**src/rtl/lsu_pkg.sv**
```systemverilog
// Shared constants, state encoding and decode helpers for the load/store unit.
package lsu_pkg;

  localparam logic [2:0] FUNCT3_MEM_B  = 3'b000;
  localparam logic [2:0] FUNCT3_MEM_H  = 3'b001;
  localparam logic [2:0] FUNCT3_MEM_W  = 3'b010;
  localparam logic [2:0] FUNCT3_MEM_BU = 3'b100;
  localparam logic [2:0] FUNCT3_MEM_HU = 3'b101;

  localparam int TIMEOUT_DEFAULT = 64;

  typedef enum logic [1:0] {
    ST_IDLE = 2'b00,
    ST_REQ  = 2'b01,
    ST_WAIT = 2'b10,
    ST_DONE = 2'b11
  } lsu_state_e;

  // Stores only have B/H/W; loads add the unsigned B/H variants.
  function automatic logic op_legal(input logic wren, input logic [2:0] op);
    if (wren) return (op == FUNCT3_MEM_B) || (op == FUNCT3_MEM_H) || (op == FUNCT3_MEM_W);
    return (op == FUNCT3_MEM_B) || (op == FUNCT3_MEM_H) || (op == FUNCT3_MEM_W) ||
           (op == FUNCT3_MEM_BU) || (op == FUNCT3_MEM_HU);
  endfunction

  // op[1:0] encodes the access size for every legal funct3.
  function automatic logic op_aligned(input logic [2:0] op, input logic [1:0] off);
    case (op[1:0])
      2'b01:   return ~off[0];
      2'b10:   return (off == 2'b00);
      default: return 1'b1;
    endcase
  endfunction

endpackage

```
**src/rtl/lsu_align.sv**
```systemverilog
// Byte-lane steering for stores and lane extraction plus sign/zero extension for loads.
module lsu_align
  import lsu_pkg::*;
(
  input  logic        st_we_i,
  input  logic [2:0]  st_op_i,
  input  logic [1:0]  st_off_i,
  input  logic [31:0] st_data_i,
  output logic [3:0]  be_o,
  output logic [31:0] wdata_o,
  input  logic [2:0]  ld_op_i,
  input  logic [1:0]  ld_off_i,
  input  logic [31:0] rdata_i,
  output logic [31:0] ld_data_o
);

  logic [31:0] rshift;
  logic [7:0]  ld_byte;
  logic [15:0] ld_half;

  always_comb begin
    be_o    = 4'b1111;
    wdata_o = st_data_i;
    if (st_we_i) begin
      case (st_op_i)
        FUNCT3_MEM_B: begin
          be_o    = 4'b0001 << st_off_i;
          wdata_o = {4{st_data_i[7:0]}};
        end
        FUNCT3_MEM_H: begin
          be_o    = 4'b0011 << st_off_i;
          wdata_o = {2{st_data_i[15:0]}};
        end
        default: ;
      endcase
    end
  end

  always_comb begin
    rshift    = rdata_i >> {ld_off_i, 3'b000};
    ld_byte   = rshift[7:0];
    ld_half   = ld_off_i[1] ? rdata_i[31:16] : rdata_i[15:0];
    ld_data_o = rdata_i;
    case (ld_op_i)
      FUNCT3_MEM_B:  ld_data_o = {{24{ld_byte[7]}}, ld_byte};
      FUNCT3_MEM_BU: ld_data_o = {24'h000000, ld_byte};
      FUNCT3_MEM_H:  ld_data_o = {{16{ld_half[15]}}, ld_half};
      FUNCT3_MEM_HU: ld_data_o = {16'h0000, ld_half};
      default: ;
    endcase
  end

endmodule

```
**src/rtl/lsu.sv**
```systemverilog
// Load/store unit: decodes memory ops, runs the req/gnt/rvalid bus handshake and
// stalls the core until the access commits.
module lsu
  import lsu_pkg::*;
#(
  parameter int TIMEOUT_CYCLES = TIMEOUT_DEFAULT
) (
  input  logic        clk_i,
  input  logic        rst_ni,
  input  logic        req_valid_i,
  input  logic        mem_wren_i,
  input  logic [2:0]  mem_op_i,
  input  logic [31:0] addr_i,
  input  logic [31:0] st_data_i,
  output logic [31:0] ld_data_o,
  output logic        stall_o,
  output logic        misalign_o,
  output logic        access_fault_o,
  output logic        dmem_req_o,
  output logic        dmem_we_o,
  output logic [31:0] dmem_addr_o,
  output logic [3:0]  dmem_be_o,
  output logic [31:0] dmem_wdata_o,
  input  logic        dmem_gnt_i,
  input  logic        dmem_rvalid_i,
  input  logic [31:0] dmem_rdata_i
);

  localparam int CNT_W = $clog2(TIMEOUT_CYCLES + 1);

  lsu_state_e       state_q, state_d;
  logic [CNT_W-1:0] cnt_q, cnt_d;
  logic             req_q, req_d;
  logic             we_q, we_d;
  logic [31:0]      addr_q, addr_d;
  logic [3:0]       be_q, be_d;
  logic [31:0]      wdata_q, wdata_d;
  logic [2:0]       op_q, op_d;
  logic [1:0]       off_q, off_d;
  logic [31:0]      ld_q, ld_d;
  logic             fault_q, fault_d;

  logic             legal, aligned, go;
  logic [3:0]       al_be;
  logic [31:0]      al_wdata, al_ld;

  lsu_align u_align (
    .st_we_i   (mem_wren_i),
    .st_op_i   (mem_op_i),
    .st_off_i  (addr_i[1:0]),
    .st_data_i (st_data_i),
    .be_o      (al_be),
    .wdata_o   (al_wdata),
    .ld_op_i   (op_q),
    .ld_off_i  (off_q),
    .rdata_i   (dmem_rdata_i),
    .ld_data_o (al_ld)
  );

  assign legal   = op_legal(mem_wren_i, mem_op_i);
  assign aligned = op_aligned(mem_op_i, addr_i[1:0]);
  assign go      = req_valid_i & legal & aligned;

  // Gated by reset so the core is released as soon as reset is applied.
  assign stall_o    = rst_ni & go & (state_q != ST_DONE);
  assign misalign_o = rst_ni & req_valid_i & legal & ~aligned & (state_q == ST_IDLE);

  always_comb begin
    state_d = state_q;
    cnt_d   = cnt_q;
    req_d   = req_q;
    we_d    = we_q;
    addr_d  = addr_q;
    be_d    = be_q;
    wdata_d = wdata_q;
    op_d    = op_q;
    off_d   = off_q;
    ld_d    = ld_q;
    fault_d = 1'b0;
    case (state_q)
      ST_IDLE: begin
        if (go) begin
          state_d = ST_REQ;
          cnt_d   = '0;
          req_d   = 1'b1;
          we_d    = mem_wren_i;
          addr_d  = {addr_i[31:2], 2'b00};
          be_d    = al_be;
          wdata_d = al_wdata;
          op_d    = mem_op_i;
          off_d   = addr_i[1:0];
        end
      end
      ST_REQ: begin
        if (dmem_gnt_i) begin
          req_d   = 1'b0;
          state_d = ST_WAIT;
        end
      end
      ST_WAIT: begin
        // A dropped req_valid_i means the core abandoned the access: finish it, keep ld_data.
        if (dmem_rvalid_i) begin
          state_d = ST_DONE;
          cnt_d   = '0;
          if (!we_q && req_valid_i) ld_d = al_ld;
        end else if (cnt_q == CNT_W'(TIMEOUT_CYCLES - 1)) begin
          state_d = ST_DONE;
          cnt_d   = '0;
          fault_d = 1'b1;
          if (!we_q && req_valid_i) ld_d = '0;
        end else begin
          cnt_d = cnt_q + CNT_W'(1);
        end
      end
      ST_DONE: state_d = ST_IDLE;
      default: state_d = ST_IDLE;
    endcase
  end

  always_ff @(posedge clk_i or negedge rst_ni) begin
    if (!rst_ni) begin
      state_q <= ST_IDLE;
      cnt_q   <= '0;
      req_q   <= 1'b0;
      we_q    <= 1'b0;
      addr_q  <= '0;
      be_q    <= '0;
      wdata_q <= '0;
      op_q    <= '0;
      off_q   <= '0;
      ld_q    <= '0;
      fault_q <= 1'b0;
    end else begin
      state_q <= state_d;
      cnt_q   <= cnt_d;
      req_q   <= req_d;
      we_q    <= we_d;
      addr_q  <= addr_d;
      be_q    <= be_d;
      wdata_q <= wdata_d;
      op_q    <= op_d;
      off_q   <= off_d;
      ld_q    <= ld_d;
      fault_q <= fault_d;
    end
  end

  assign ld_data_o      = ld_q;
  assign access_fault_o = fault_q;
  assign dmem_req_o     = req_q;
  assign dmem_we_o      = we_q;
  assign dmem_addr_o    = addr_q;
  assign dmem_be_o      = be_q;
  assign dmem_wdata_o   = wdata_q;

endmodule

```
**config.mk**
```make
export PLATFORM = ihp-sg13g2
export DESIGN_NAME = lsu
export DESIGN_NICKNAME = d
export VERILOG_FILES = /design/src/rtl/lsu_pkg.sv /design/src/rtl/lsu_align.sv /design/src/rtl/lsu.sv
export SDC_FILE = /design/constraint.sdc
export NUM_CORES = 1
export LEC_CHECK = 0
export BUFFER_PORTS_ARGS = -buffer_cell sg13g2_buf_4
export CAP_MARGIN = 40
export CORE_ASPECT_RATIO = 1.25
export CORE_MARGIN = 20
export CORE_UTILIZATION = 45
export CTS_CLUSTER_SIZE = 4
export DETAILED_ROUTE_END_ITERATION = 6
export GPL_ROUTABILITY_DRIVEN = 1
export PLACE_DENSITY = 0.71
export SYNTH_ARGS = -nofsm -noshare
export SYNTH_HDL_FRONTEND = slang
export SYNTH_SLANG_ARGS = --single-unit
```
**constraint.sdc**
```tcl
create_clock -name clk_i -period 1.5 [get_ports clk_i]
set_clock_uncertainty 0.2 [all_clocks]
set_input_delay 0.15 -clock clk_i [delete_from_list [all_inputs] [get_ports clk_i]]
set_output_delay 0.15 -clock clk_i [all_outputs]
set_load 0.01 [all_outputs]
```
==> results of run 1 <==
[area by class of cell]
cell class	count	area (µm²)
Sequential cell	115	5630
Fill cell	772	5020
Tie cell	2	14.5
Inverter	14	76.2
Multi-Input combinational cell	343	3900
Clock inverter	13	70.8
Timing Repair Buffer	400	5540
Clock buffer	49	1500
[state kept, by name, summed over array words and instances, names as in the netlist, 2 cells and up]
register,count
off_q,2
dmem_wdata_o,32
dmem_addr_o,30
ld_data_o,32
dmem_be_o,4
cnt_q,7
op_q,3
state_q,2
[cell families (layout without fill, tap and decap cells)]
logic type / Yosys count / after routing / share of synthesized area
AO/OA/AOI/OAI: 137 / 137 / 0.137
AND/OR/NAND/NOR: 125 / 125 / 0.103
flip-flops: 115 / 115 / 0.557
multiplexers: 80 / 80 / 0.143
buffers and inverters: 52 / 476 / 0.0577
other: 1 / 2 / 0.000717
XOR/XNOR: 1 / 1 / 0.00143
[critical path: stages]
cell           delay (ns)
dlygate4sd3_1        0.35
buf_4                0.10
inv_1                0.04
a221oi_1             0.12
buf_2                0.14
and2_1               0.10
buf_4                0.10
[cells in the final DEF (no fill, tap or decap), drive strengths merged]
master	count
and2	6
and3	2
a21o	13
tielo	2
and4	1
nor3	3
nor4	1
dlygate4sd3	113
nand3	5
o21ai	58
a21oi	46
mux2	80
dfrbpq	115
a22oi	4
dlygate4sd2	1
nor2	24
buf	335
a221oi	16
or2	3
nand2	49
inv	27
nand4	2
nand3b	1
nor2b	22
nand2b	6
xor2	1
[final timing paths]
check | end | slack [ns] | start | cells after the start
max | stall_o | 0.06 | req_valid_i | 7
min | dmem_be_o[3]$_DFFE_PN0P_ | 0.05 | mem_op_i[2] | 5
max reg2reg | ld_data_o[24]$_DFFE_PN0P_ | 0.13 | cnt_q[0]$_DFFE_PN0P_ | 7
min reg2reg | ld_data_o[17]$_DFFE_PN0P_ | 0.08 | ld_data_o[17]$_DFFE_PN0P_ | 2
max in group asynchronous | dmem_wdata_o[10]$_DFFE_PN0P_ | 0.46 | rst_ni | 5
min in group asynchronous | state_q[1]$_DFFE_PN0P_ | 0.19 | rst_ni | 2
[power groups by stage]
stage                     clock network (W)  registers (W)  logic [W]
after floorplan                           0        0.00671    0.00160
final                               0.00441        0.00668    0.00425
after global routing                0.00461        0.00680    0.00454
after detailed placement                  0        0.00666    0.00400
after global placement                    0        0.00667    0.00388
after CTS                           0.00444        0.00667    0.00418
[metal layers]
layer   up-vias  part of all wire
Metal5        -                 0
Metal4        0             0.036
Metal3      153              0.42
Metal2     2612              0.54
Metal1     2730                 -
[metrics by stage]
| step | worst slack [ns] | utilization | setup TNS [ns] | instances |
|---|---|---|---|---|
| after floorplan | 0.263 | - | 0 | 512 |
| after global placement | 0.107 | 0.609 | 0 | 758 |
| after detailed placement | 0.0381 | 0.609 | 0 | 758 |
| after CTS | 0.00232 | 0.767 | 0 | 934 |
| after global routing | -0.00889 | 0.769 | -0.0154 | 936 |
| final | 0.0581 | 0.769 | 0 | 936 |
[cell usage after synthesis, drive strengths merged]
cell type / n / share of area
nand3b: 1 / 0.0013
nor4: 1 / 0.0022
nand2: 49 / 0.035
mux2: 80 / 0.14
buf: 38 / 0.050
nand2b: 6 / 0.0054
xor2: 1 / 0.0014
o21ai: 58 / 0.052
tielo: 1 / 0.00072
a221oi: 16 / 0.023
dfrbpq: 115 / 0.56
a21o: 13 / 0.016
nor2: 24 / 0.017
and3: 2 / 0.0025
and2: 6 / 0.0054
inv: 14 / 0.0075
and4: 1 / 0.0014
nor2b: 22 / 0.020
nor3: 3 / 0.0027
a21oi: 46 / 0.042
a22oi: 4 / 0.0043
nand3: 5 / 0.0045
nand4: 2 / 0.0022
or2: 3 / 0.0027
[what timing repair did]
item	CTS	global route
gates cloned	0	0
hold buffers	114	0
gates resized for setup	1	6
setup buffers	0	3
setup endpoints to repair	1	32
endpoints found under the hold margin	131	0
pin swaps	0	2
==> results.md, run 1 <==
- The run finished, with violations left.
- The checks that failed: max-fanout violations.
- The number of storage elements in the synthesis netlist is ~120.
- The cell area after layout is between 0.015 and 0.02 mm².
- The combinational group share of total power is 0.277.
- The total half-perimeter wirelength after legalization and detailed placement is about 20000 µm.
- For this design the ratio of total power to cell area is 916 mW/mm².
- The number of max-fanout violations in the final report is 1.
- The number of clock sinks is 115.
- From left edge to right edge, the die measures 174 µm.
- The total count of max-transition violations in the final report is 0.
- STA puts the critical path data required time at 1.15 ns.
- Global routing finished with a remaining overflow of 0.
- The core region area is 0.0218 mm².
- The overall global routing resource usage is 0.108.
- For the worst-skew pair, the clock arrives at the later sink with an insertion delay of 0.36 ns.
- The global-route track usage on Metal2 is 0.289.
- The slew at the pin closest to its max-slew limit is between 0.3 and 0.4 ns.
- The net switching component of the power is 0.00369 W.
- The path class of the lowest-slack min-delay path is primary input to flop.
- Final hold analysis gives a worst-case slack of 0.0515 ns.
- Once placement finished, the instance area stood at approximately 0.013 mm².
- STA classifies the critical path startpoint as a primary input.
- The initial antenna violation count is 0.
- The sequential share of power is 0.436.
- Of the total power, the clock network draws 0.287.
- The routed wire length on Metal4 is about 1000 µm.
- The post-route minimum period is 1.44 ns.
- TritonCTS built the clock tree.
- The post-route total power is 0.0153 W.
- The critical path start-end classification is primary input to output pin.
- The arrival time at the worst endpoint is between 1 and 1.5 ns.
- The die covers 0.0362 mm².
- For this run, the number of Yosys warnings is 1.
- The part of the cycle the worst path needs is 0.961.
- The floorplan has 43 rows.
- The die is 208 µm tall.
- The routed length on Metal3 is between 10000 and 15000 µm.
- Tap insertion was completed with 0 tapcells.
- The max capacitance violation total is 0.
- The internal power of the cells is 0.0116 W.
- The highest achievable clock rate is 694 MHz.
- The pin count of the biggest net entering global routing is 17.
- The number of distinct library cell variants in the gate-level netlist after synthesis is 29.
- The total wire length is ~29000 µm.
- The CTS buffer count is between 40 and 50.
- In this run the remaining antenna-violating nets after routing total 0.
- For this run, design rule violations remaining after detail routing come to 0.
- The post-synthesis to final-layout area growth is 65.5%.
- The port buffer count is 207.
- The reported leakage power is between 500 and 600 nW.
- The fraction of layout cells with a size suffix above 1 is 0.303.
- For this run, the detailed router's first-pass iteration total came to 4.
- The final estimated routing congestion in global placement is 0.605.
- The initial cell density of the core is 0.465.
- The via count of the first global-routing pass is approximately 5700.
- The worst-case vdd ir drop is approximately 24000 µV.
- After detailed routing, the average wire length per cell comes to 31.2 µm.
- The Metal3 usage in global routing is 0.157.
- The clock passes through at most 3 buffers.
- The total vias in the final route is 5495.
- The global routing usage on Metal4 is 0.00255.
- The global-route wire length before repair is 43200 µm.
- The number of nets in the layout is a little over 1000.
- The H-tree was split into 5 levels.
- The average via count per standard cell is approximately 5.9.
- After global routing, the most crowded layer is Metal2.
- The synthesized netlist occupies a cell area of ~0.01 mm².
- The clock-pin slew on the worst setup and hold paths is about 0.02 ns.
- The total of endpoints with negative setup slack in the final report is 0.
- Of the total power, the share spent switching nets is 0.241.
- Measured against its own limit, the worst slew margin works out to 0.868.
- The DRC marker count from the first detailed-route iteration is 432.
- 0 antenna diodes ended up in the layout.
- The tree is rooted in a buf_8.
- The worst setup path is captured at an output pin.
- Along the worst path, the maximum fanout reaches 3.
- After detailed routing, the wire length on Metal2 is 15800 µm.
- In this run the count of I/O pins placed on the die edge is 210.
- The post-synthesis sequential area ratio is 0.557.
- Each instance of the synthesized netlist takes up on average 19.8 µm².
- The count of mapped cells out of synthesis is 511.
- The number of hold violations in the final report is 0.
Note: power is estimated with default switching activity, not from simulation.
==> run 2: changes to the inputs <==
BUFFER_PORTS_ARGS = default   (was -buffer_cell sg13g2_buf_4)
DONT_BUFFER_PORTS = 1   (was default)
PLACE_DENSITY = 0.6   (was 0.71)
==> run 2 against run 1 <==
Against the previous run: the flow finishes with violations (negative hold slack, max-fanout violations); power down 11%; setup slack gained 0.037 ns; sequential power grew 6.4%; sequential share of layout area rose by 8.5 points; routed wire length down 14%; non-clock buffer count is 239 lower; hold slack got worse by 0.35 ns; first-iteration DRC count down 53%; critical endpoint is now ld_data_o[11]$_DFFE_PN0P_; largest cell class unchanged.
==> results.md, run 2 (same netlist as run 1, synthesis figures left out) <==
- The part of the cycle the worst path needs is 0.937 (was 0.961).
- The max capacitance violation total is 0 (unchanged).
- The worst-case vdd ir drop is 15000 µV (was 24000 µV).
- The initial cell density of the core is 0.465 (unchanged).
- The global-route wire length before repair is 37100 µm (was 43200 µm).
- The CTS H-tree depth is 5 (unchanged).
- The slew at the pin closest to its max-slew limit came to 0.350 ns (was 0.332 ns).
- The pin count of the biggest net entering global routing is 118 (was 17).
- The total count of max-transition violations in the final report came to 0 (unchanged).
- The count of nets left with antenna violations after detail routing is 0 (unchanged).
- The clock-pin slew on the worst setup and hold paths is 0.03 ns (was 0.02 ns).
- The via count of the first global-routing pass is 4734 (was 5685).
- The tap cell instance count was 0 (unchanged).
- The leading cell type in the layout, fill and taps excluded is dfrbpq_1 (was buf_4).
- The number of design rule violations left after detail routing is 0 (unchanged).
- The area of the die is 0.0362 mm² (unchanged).
- The port buffer count came to 0 (was 207).
- The arrival time at the worst endpoint is 1.43 ns (was 1.09 ns).
- The minimum hold slack is -0.298 ns (was 0.0515 ns).
- The CTS tree is done (unchanged).
- The post-route Metal2 wirelength is 13500 µm (was 15800 µm).
- Setup repair after global routing left no endpoint under its margin.
- Most used cells in the layout excluding fill and tap cells: dfrbpq_1, dlygate4sd3_1, mux2_1 (was buf_4, dfrbpq_1, dlygate4sd3_1).
- The source-to-sink clock delay at the later pin of the worst-skew pair is 0.36 ns (about the same).
- The critical path start-end classification is flop to flop (was primary input to output pin).
- The worst relative slew slack is 0.860 (was 0.868).
- The post-CTS setup buffer count is 0 (unchanged).
- The critical-path maximum fanout was 8 (was 3).
- The start point of the critical path is off_q[1]$_DFFE_PN0P_ (was req_valid_i).
- The reg2reg setup slack is 0.09 ns (was 0.13 ns).
- The power density normalized to cell area is 1020 mW/mm² (was 916 mW/mm²).
- The first-pass iteration count of the detailed router came to 5 (was 4).
- Failing checks: negative hold slack, max-fanout violations (was max-fanout violations).
- The maximum buffer depth of the clock tree came to 3 (unchanged).
- The total wire length came to 25200 µm (was 29200 µm).
- The endpoint of the most critical register-to-register path was ld_data_o[11]$_DFFE_PN0P_ (was ld_data_o[24]$_DFFE_PN0P_).
- The post-route minimum period is 1.41 ns (was 1.44 ns).
- The reported leakage power was 656 nW (was 521 nW).
- The total overflow reported by the global router is 0 (unchanged).
- The worst path required time is 1.53 ns (was 1.15 ns).
- The total half-perimeter wirelength after legalization and detailed placement was 17500 µm (was 20500 µm).
- The routed wire length on Metal4 is 918 µm (was 1040 µm).
- The highest achievable clock rate is 712 MHz (was 694 MHz).
- The average wire per cell in the routed design is 36.2 µm (was 31.2 µm).
- The horizontal die dimension was 174 µm (unchanged).
- The routed length on Metal3 is 10700 µm (was 12400 µm).
- The number of clock sinks is 115 (unchanged).
- The height of the die is 208 µm (unchanged).
- The antenna cell count is 0 (unchanged).
- The number of nets in the layout came to 791 (was 1030).
- The post-route total power was 0.0136 W (was 0.0153 W).
- The path class of the lowest-slack min-delay path is primary input to async pin (was primary input to flop).
- The number of standard-cell rows in the floorplan is 43 (unchanged).
- The overall global routing resource usage is 0.0933 (was 0.108).
- The number of filler instances in the final layout came to 1024 (was 772).
- The number of gates given a new drive strength after cts is 0 (was 1).
- The critical path endpoint category is a flop (was output pin).
- The number of top-level design ports is 210 (unchanged).
- The beginning of the worst register-to-register path is off_q[1]$_DFFE_PN0P_ (was cnt_q[0]$_DFFE_PN0P_).
- The final estimated routing congestion in global placement is 0.613 (was 0.605).
- The number of buffers added to fix hold violations after cts was 103 (was 114).
- The CTS buffer count is 49 (unchanged).
- The post-synthesis to final-layout area growth is 32.0% (was 65.5%).
- The critical path launch point type is a flop (was primary input).
- The final sum of negative setup slack was 0 ns (unchanged).
- The total vias in the final route is 4601 (was 5495).
- The fraction of layout cells with a size suffix above 1 came to 0.0947 (was 0.303).
- Run status: finished, violations left (unchanged).
- The root buffer selected by CTS is buf_8 (unchanged).
- The total of endpoints with negative setup slack in the final report came to 0 (unchanged).
- The DRC marker count from the first detailed-route iteration is 202 (was 432).
- The critical path capture point is ld_data_o[11]$_DFFE_PN0P_ (was stall_o).
- The initial antenna violation count came to 0 (unchanged).
- The length in cells of the worst reg-to-reg path is 5 (was 7).
- The number of max-fanout violations in the final report is 1 (unchanged).
- The fraction of the core area covered by cells at the end of the flow is 0.614 (was 0.769).
- The core region area is 0.0218 mm² (unchanged).
- The number of hold violations in the final report is 115 (was 0).
- The average via count per standard cell is 6.60 (was 5.87).
[run 2: cell types whose count changed in the layout (fill, tap and decap cells not counted), sizes merged]
cell and change:
buf -228, dlygate4sd3 -10, dlygate4sd2 -1
[run 2: cell type report]
cell class | instances | area [µm²] | area share
clock buffer | 49 | 1500 | 0.113
tie | 2 | 14.5 | 0.00109
multi-input combinational | 343 | 3890 | 0.291
inverter | 14 | 76.2 | 0.00570
timing repair buffer | 161 | 2170 | 0.162
clock inverter | 13 | 70.8 | 0.00530
sequential | 115 | 5630 | 0.422
[run 2: per-stage QoR]
stage / hold WS, ns / cells / instance area, µm² / setup WS (ns)
global placement: 0.0669 / 528 / 10100 / 0.132
global route: -0.308 / 697 / 13400 / 0.00494
floorplan: 0.0470 / 512 / 10100 / 0.263
CTS: -0.264 / 694 / 13300 / 0.0810
detailed placement: 0.0655 / 529 / 10100 / 0.0281
finish: -0.298 / 697 / 13400 / 0.0947
[run 2: worst max-delay path, cell delays in order, from the launching register on]
cell,delay (ns)
dfrbpq_1,0.22
mux2_1,0.18
nand3_1,0.13
a21oi_1,0.31
a221oi_1,0.12
o21ai_1,0.11
[run 2: routing by layer]
layer | GRT usage | part of all wire
Metal5 | 0 | 0.00095
Metal3 | 0.137 | 0.43
Metal4 | 0.00204 | 0.036
Metal2 | 0.250 | 0.54
[run 2: power breakdown]
| part | total (W) | switching, W | internal (W) |
|---|---|---|---|
| logic | 0.00208 | 0.000974 | 0.00110 |
| clock network | 0.00441 | 0.00123 | 0.00318 |
| registers | 0.00711 | 0.00106 | 0.00606 |
[run 2: worst min path at each step]
stage / startpoint / depth (start not counted) / slack (ns) / endpoint
floorplan: rst_ni / 0 / 0.05 / access_fault_o$_DFF_PN0_
detailed placement: cnt_q[6]$_DFFE_PN0P_ / 1 / 0.07 / cnt_q[6]$_DFFE_PN0P_
global placement: cnt_q[6]$_DFFE_PN0P_ / 1 / 0.07 / cnt_q[6]$_DFFE_PN0P_
finish: rst_ni / 0 / -0.30 / dmem_addr_o[3]$_DFFE_PN0P_
global route: rst_ni / 0 / -0.31 / dmem_addr_o[3]$_DFFE_PN0P_
CTS: rst_ni / 0 / -0.26 / dmem_addr_o[3]$_DFFE_PN0P_
==> run 3: changes to the inputs <==
--- a/config.mk
+++ b/config.mk
@@ -15,3 +15,2 @@
 export GPL_ROUTABILITY_DRIVEN = 1
-export PLACE_DENSITY = 0.6
 export SYNTH_ARGS = -nofsm -noshare
==> constraint.sdc (replaced) <==
create_clock -name clk_i -period 1.5 [get_ports clk_i]
set_clock_uncertainty 0.2 [all_clocks]
set_input_delay 0.075 -clock clk_i [delete_from_list [all_inputs] [get_ports clk_i]]
set_output_delay 0.075 -clock clk_i [all_outputs]
set_load 0.01 [all_outputs]
==> run 3 against run 2 <==
Against the previous run: the run still ends with negative hold slack, max-fanout violations unresolved; die area unchanged; via count increased by 3.0%; register-to-register slack about the same.
==> results.md, run 3 (same netlist as run 1, synthesis figures left out) <==
- The initial antenna violation count is 0 (unchanged).
- The critical path start-end classification is primary input to flop (was flop to flop).
- The largest delay contributor family on the critical path is buffers and inverters (was compound AO/OA/AOI/OAI gates).
- The combined area of the multi-input logic cells is 0.00390 mm² (was 0.00389 mm²).
- The count of buffer and inverter cells on the critical path was 4 (was 0).
- The number of clock sinks was 115 (unchanged).
- The overall global routing resource usage is 0.0957 (was 0.0933).
- The area of the die is 0.0362 mm² (unchanged).
- The initial cell density of the core is 0.465 (unchanged).
- The post-route non-filler standard cell count is 708 (was 697).
- The count of nets left with antenna violations after detail routing came to 0 (unchanged).
- The maximum buffer depth of the clock tree was 3 (unchanged).
- The final worst slack is 0.0778 ns (was 0.0947 ns).
- The tap cell instance count is 0 (unchanged).
- The reported leakage power is 651 nW (was 656 nW).
- The number of hold violations in the final report is 115 (unchanged).
- The part of the cycle the worst path needs is 0.948 (was 0.937).
- Run status: finished, violations left (unchanged).
- The number of standard-cell rows in the floorplan is 43 (unchanged).
- The average via count per standard cell is 6.70 (was 6.60).
- Most used cells in the layout excluding fill and tap cells: dlygate4sd3_1, dfrbpq_1, mux2_1 (was dfrbpq_1, dlygate4sd3_1, mux2_1).
- The final estimated routing congestion in global placement is 0.643 (was 0.613).
- The source-to-sink clock delay at the later pin of the worst-skew pair came to 0.36 ns (about the same).
- The leading cell type in the layout, fill and taps excluded is dlygate4sd3_1 (was dfrbpq_1).
- In this design, the critical path's most frequently occurring cell is buf_8.
- The CTS H-tree depth is 5 (unchanged).
- The post-route total power is 0.0137 W (was 0.0136 W).
- The horizontal die dimension was 174 µm (unchanged).
- The total vias in the final route is 4741 (was 4601).
- The slew at the pin closest to its max-slew limit is 0.355 ns (was 0.350 ns).
- The number of filler instances in the final layout came to 975 (was 1024).
- The highest achievable clock rate is 703 MHz (was 712 MHz).
- The CTS tree is done (unchanged).
- The clock-pin slew on the worst setup and hold paths is 0.02 ns (was 0.03 ns).
- Failing checks: negative hold slack, max-fanout violations (unchanged).
- The post-route minimum period is 1.42 ns (was 1.41 ns).
- The worst-case setup slack after placement is 0.0970 ns (was 0.0281 ns).
- The minimum hold slack is -0.373 ns (was -0.298 ns).
- The critical path launch point type is a primary input (was flop).
- The critical path endpoint category is a flop (unchanged).
- The number of top-level design ports was 210 (unchanged).
- The sequential cell area was 0.00563 mm² (unchanged).
- The total wire length came to 26000 µm (was 25200 µm).
- The number of instances in the placed design is 518 (was 529).
- The arrival time at the worst endpoint was 1.46 ns (was 1.43 ns).
- The total count of max-transition violations in the final report was 0 (unchanged).
- The power density normalized to cell area is 1000 mW/mm² (was 1020 mW/mm²).
- Worst-path cell chain: dlygate4sd3_1 > a21o_1 > a221oi_1 > nand2_1 > buf_8 > buf_2 > buf_8 > mux2_1 (was mux2_1 > nand3_1 > a21oi_1 > a221oi_1 > o21ai_1).
- The post-synthesis to final-layout area growth is 35.0% (was 32.0%).
- The worst path required time is 1.54 ns (was 1.53 ns).
- The pin count of the biggest net entering global routing is 118 (unchanged).
- The number of nets in the layout came to 802 (was 791).
- The total overflow reported by the global router is 0 (unchanged).
- The average wire per cell in the routed design is 36.8 µm (was 36.2 µm).
- The port buffer count is 0 (unchanged).
- The height of the die is 208 µm (unchanged).
- The antenna cell count is 0 (unchanged).
- The root buffer selected by CTS is buf_8 (unchanged).
- The slowest library cell on the worst path was dlygate4sd3_1 (was a21oi_1).
- The total of endpoints with negative setup slack in the final report came to 0 (unchanged).
- The fraction of layout cells with a size suffix above 1 came to 0.0946 (was 0.0947).
- The DRC marker count from the first detailed-route iteration is 282 (was 202).
- The max capacitance violation total is 0 (unchanged).
- The global-route wire length before repair was 38000 µm (was 37100 µm).
- The worst relative slew slack is 0.859 (was 0.860).
- The CTS buffer count is 49 (unchanged).
- The first-pass iteration count of the detailed router is 4 (was 5).
- The path class of the lowest-slack min-delay path is primary input to async pin (unchanged).
- The total half-perimeter wirelength after legalization and detailed placement is 17100 µm (was 17500 µm).
- The number of design rule violations left after detail routing is 0 (unchanged).
- The number of max-fanout violations in the final report is 1 (unchanged).
- The delay of the slowest cell on the worst path is 0.42 ns (was 0.31 ns).
- The via count of the first global-routing pass is 4745 (was 4734).
- The core region area was 0.0218 mm² (unchanged).
- The critical-path maximum fanout is 8 (unchanged).
- The worst-case vdd ir drop came to 12500 µV (was 15000 µV).
-- run 3: cell count changes in the layout (fill, tap and decap cells not counted), sizes merged --
cell and change:
dlygate4sd2 +4, buf -11, dlygate4sd3 +18
-- run 3: through the flow --
stage	util	setup TNS, ns	instance area [µm²]
final	0.627	0	13700
after global routing	0.627	-0.00171	13700
after CTS	0.620	0	13500
after detailed placement	0.459	0	10000
after global placement	0.459	0	10000
after floorplan	-	0	10100
-- run 3: cell type report --
type                            instances  area share
Clock inverter                         13     0.00518
Tie cell                                2     0.00106
Inverter                               14     0.00558
Multi-Input combinational cell        343       0.286
Timing Repair Buffer                  172       0.180
Sequential cell                       115       0.412
Clock buffer                           49       0.110
-- run 3: metal layers --
layer / track usage / routed length (µm) / vias to the layer above
Metal1: - / - / 2279
Metal4: 0.00828 / 1340 / 2
Metal2: 0.251 / 13800 / 2273
Metal5: 0 / 4 / -
Metal3: 0.139 / 10900 / 187
-- run 3: where the power goes --
| part | total (W) | switching (W) | internal [W] |
|---|---|---|---|
| registers | 0.00714 | 0.00108 | 0.00606 |
| clock network | 0.00443 | 0.00125 | 0.00318 |
| logic | 0.00215 | 0.00100 | 0.00115 |
| total | 0.0137 | 0.00333 | 0.0104 |
-- run 3: what timing repair did --
action,4_1_cts,5_1_grt
setup buffers,0,3
hold buffers,117,8
gates resized for setup,0,11
endpoints found under the setup margin,0,67
hold endpoints to repair,230,123
-- run 3: path summary, 6_finish.rpt --
kind | startpoint | end | slack [ns] | depth (start not counted)
hold / removal | rst_ni | dmem_addr_o[4]$_DFFE_PN0P_ | -0.37 | 0
setup / recovery | addr_i[1] | dmem_wdata_o[23]$_DFFE_PN0P_ | 0.08 | 8
max in group asynchronous | rst_ni | ld_data_o[22]$_DFFE_PN0P_ | 1.39 | 0
hold reg to reg | cnt_q[6]$_DFFE_PN0P_ | cnt_q[6]$_DFFE_PN0P_ | 0.09 | 1
min in group clk_i | addr_i[17] | dmem_addr_o[17]$_DFFE_PN0P_ | 0.01 | 2
setup reg to reg | off_q[1]$_DFFE_PN0P_ | ld_data_o[4]$_DFFE_PN0P_ | 0.09 | 7
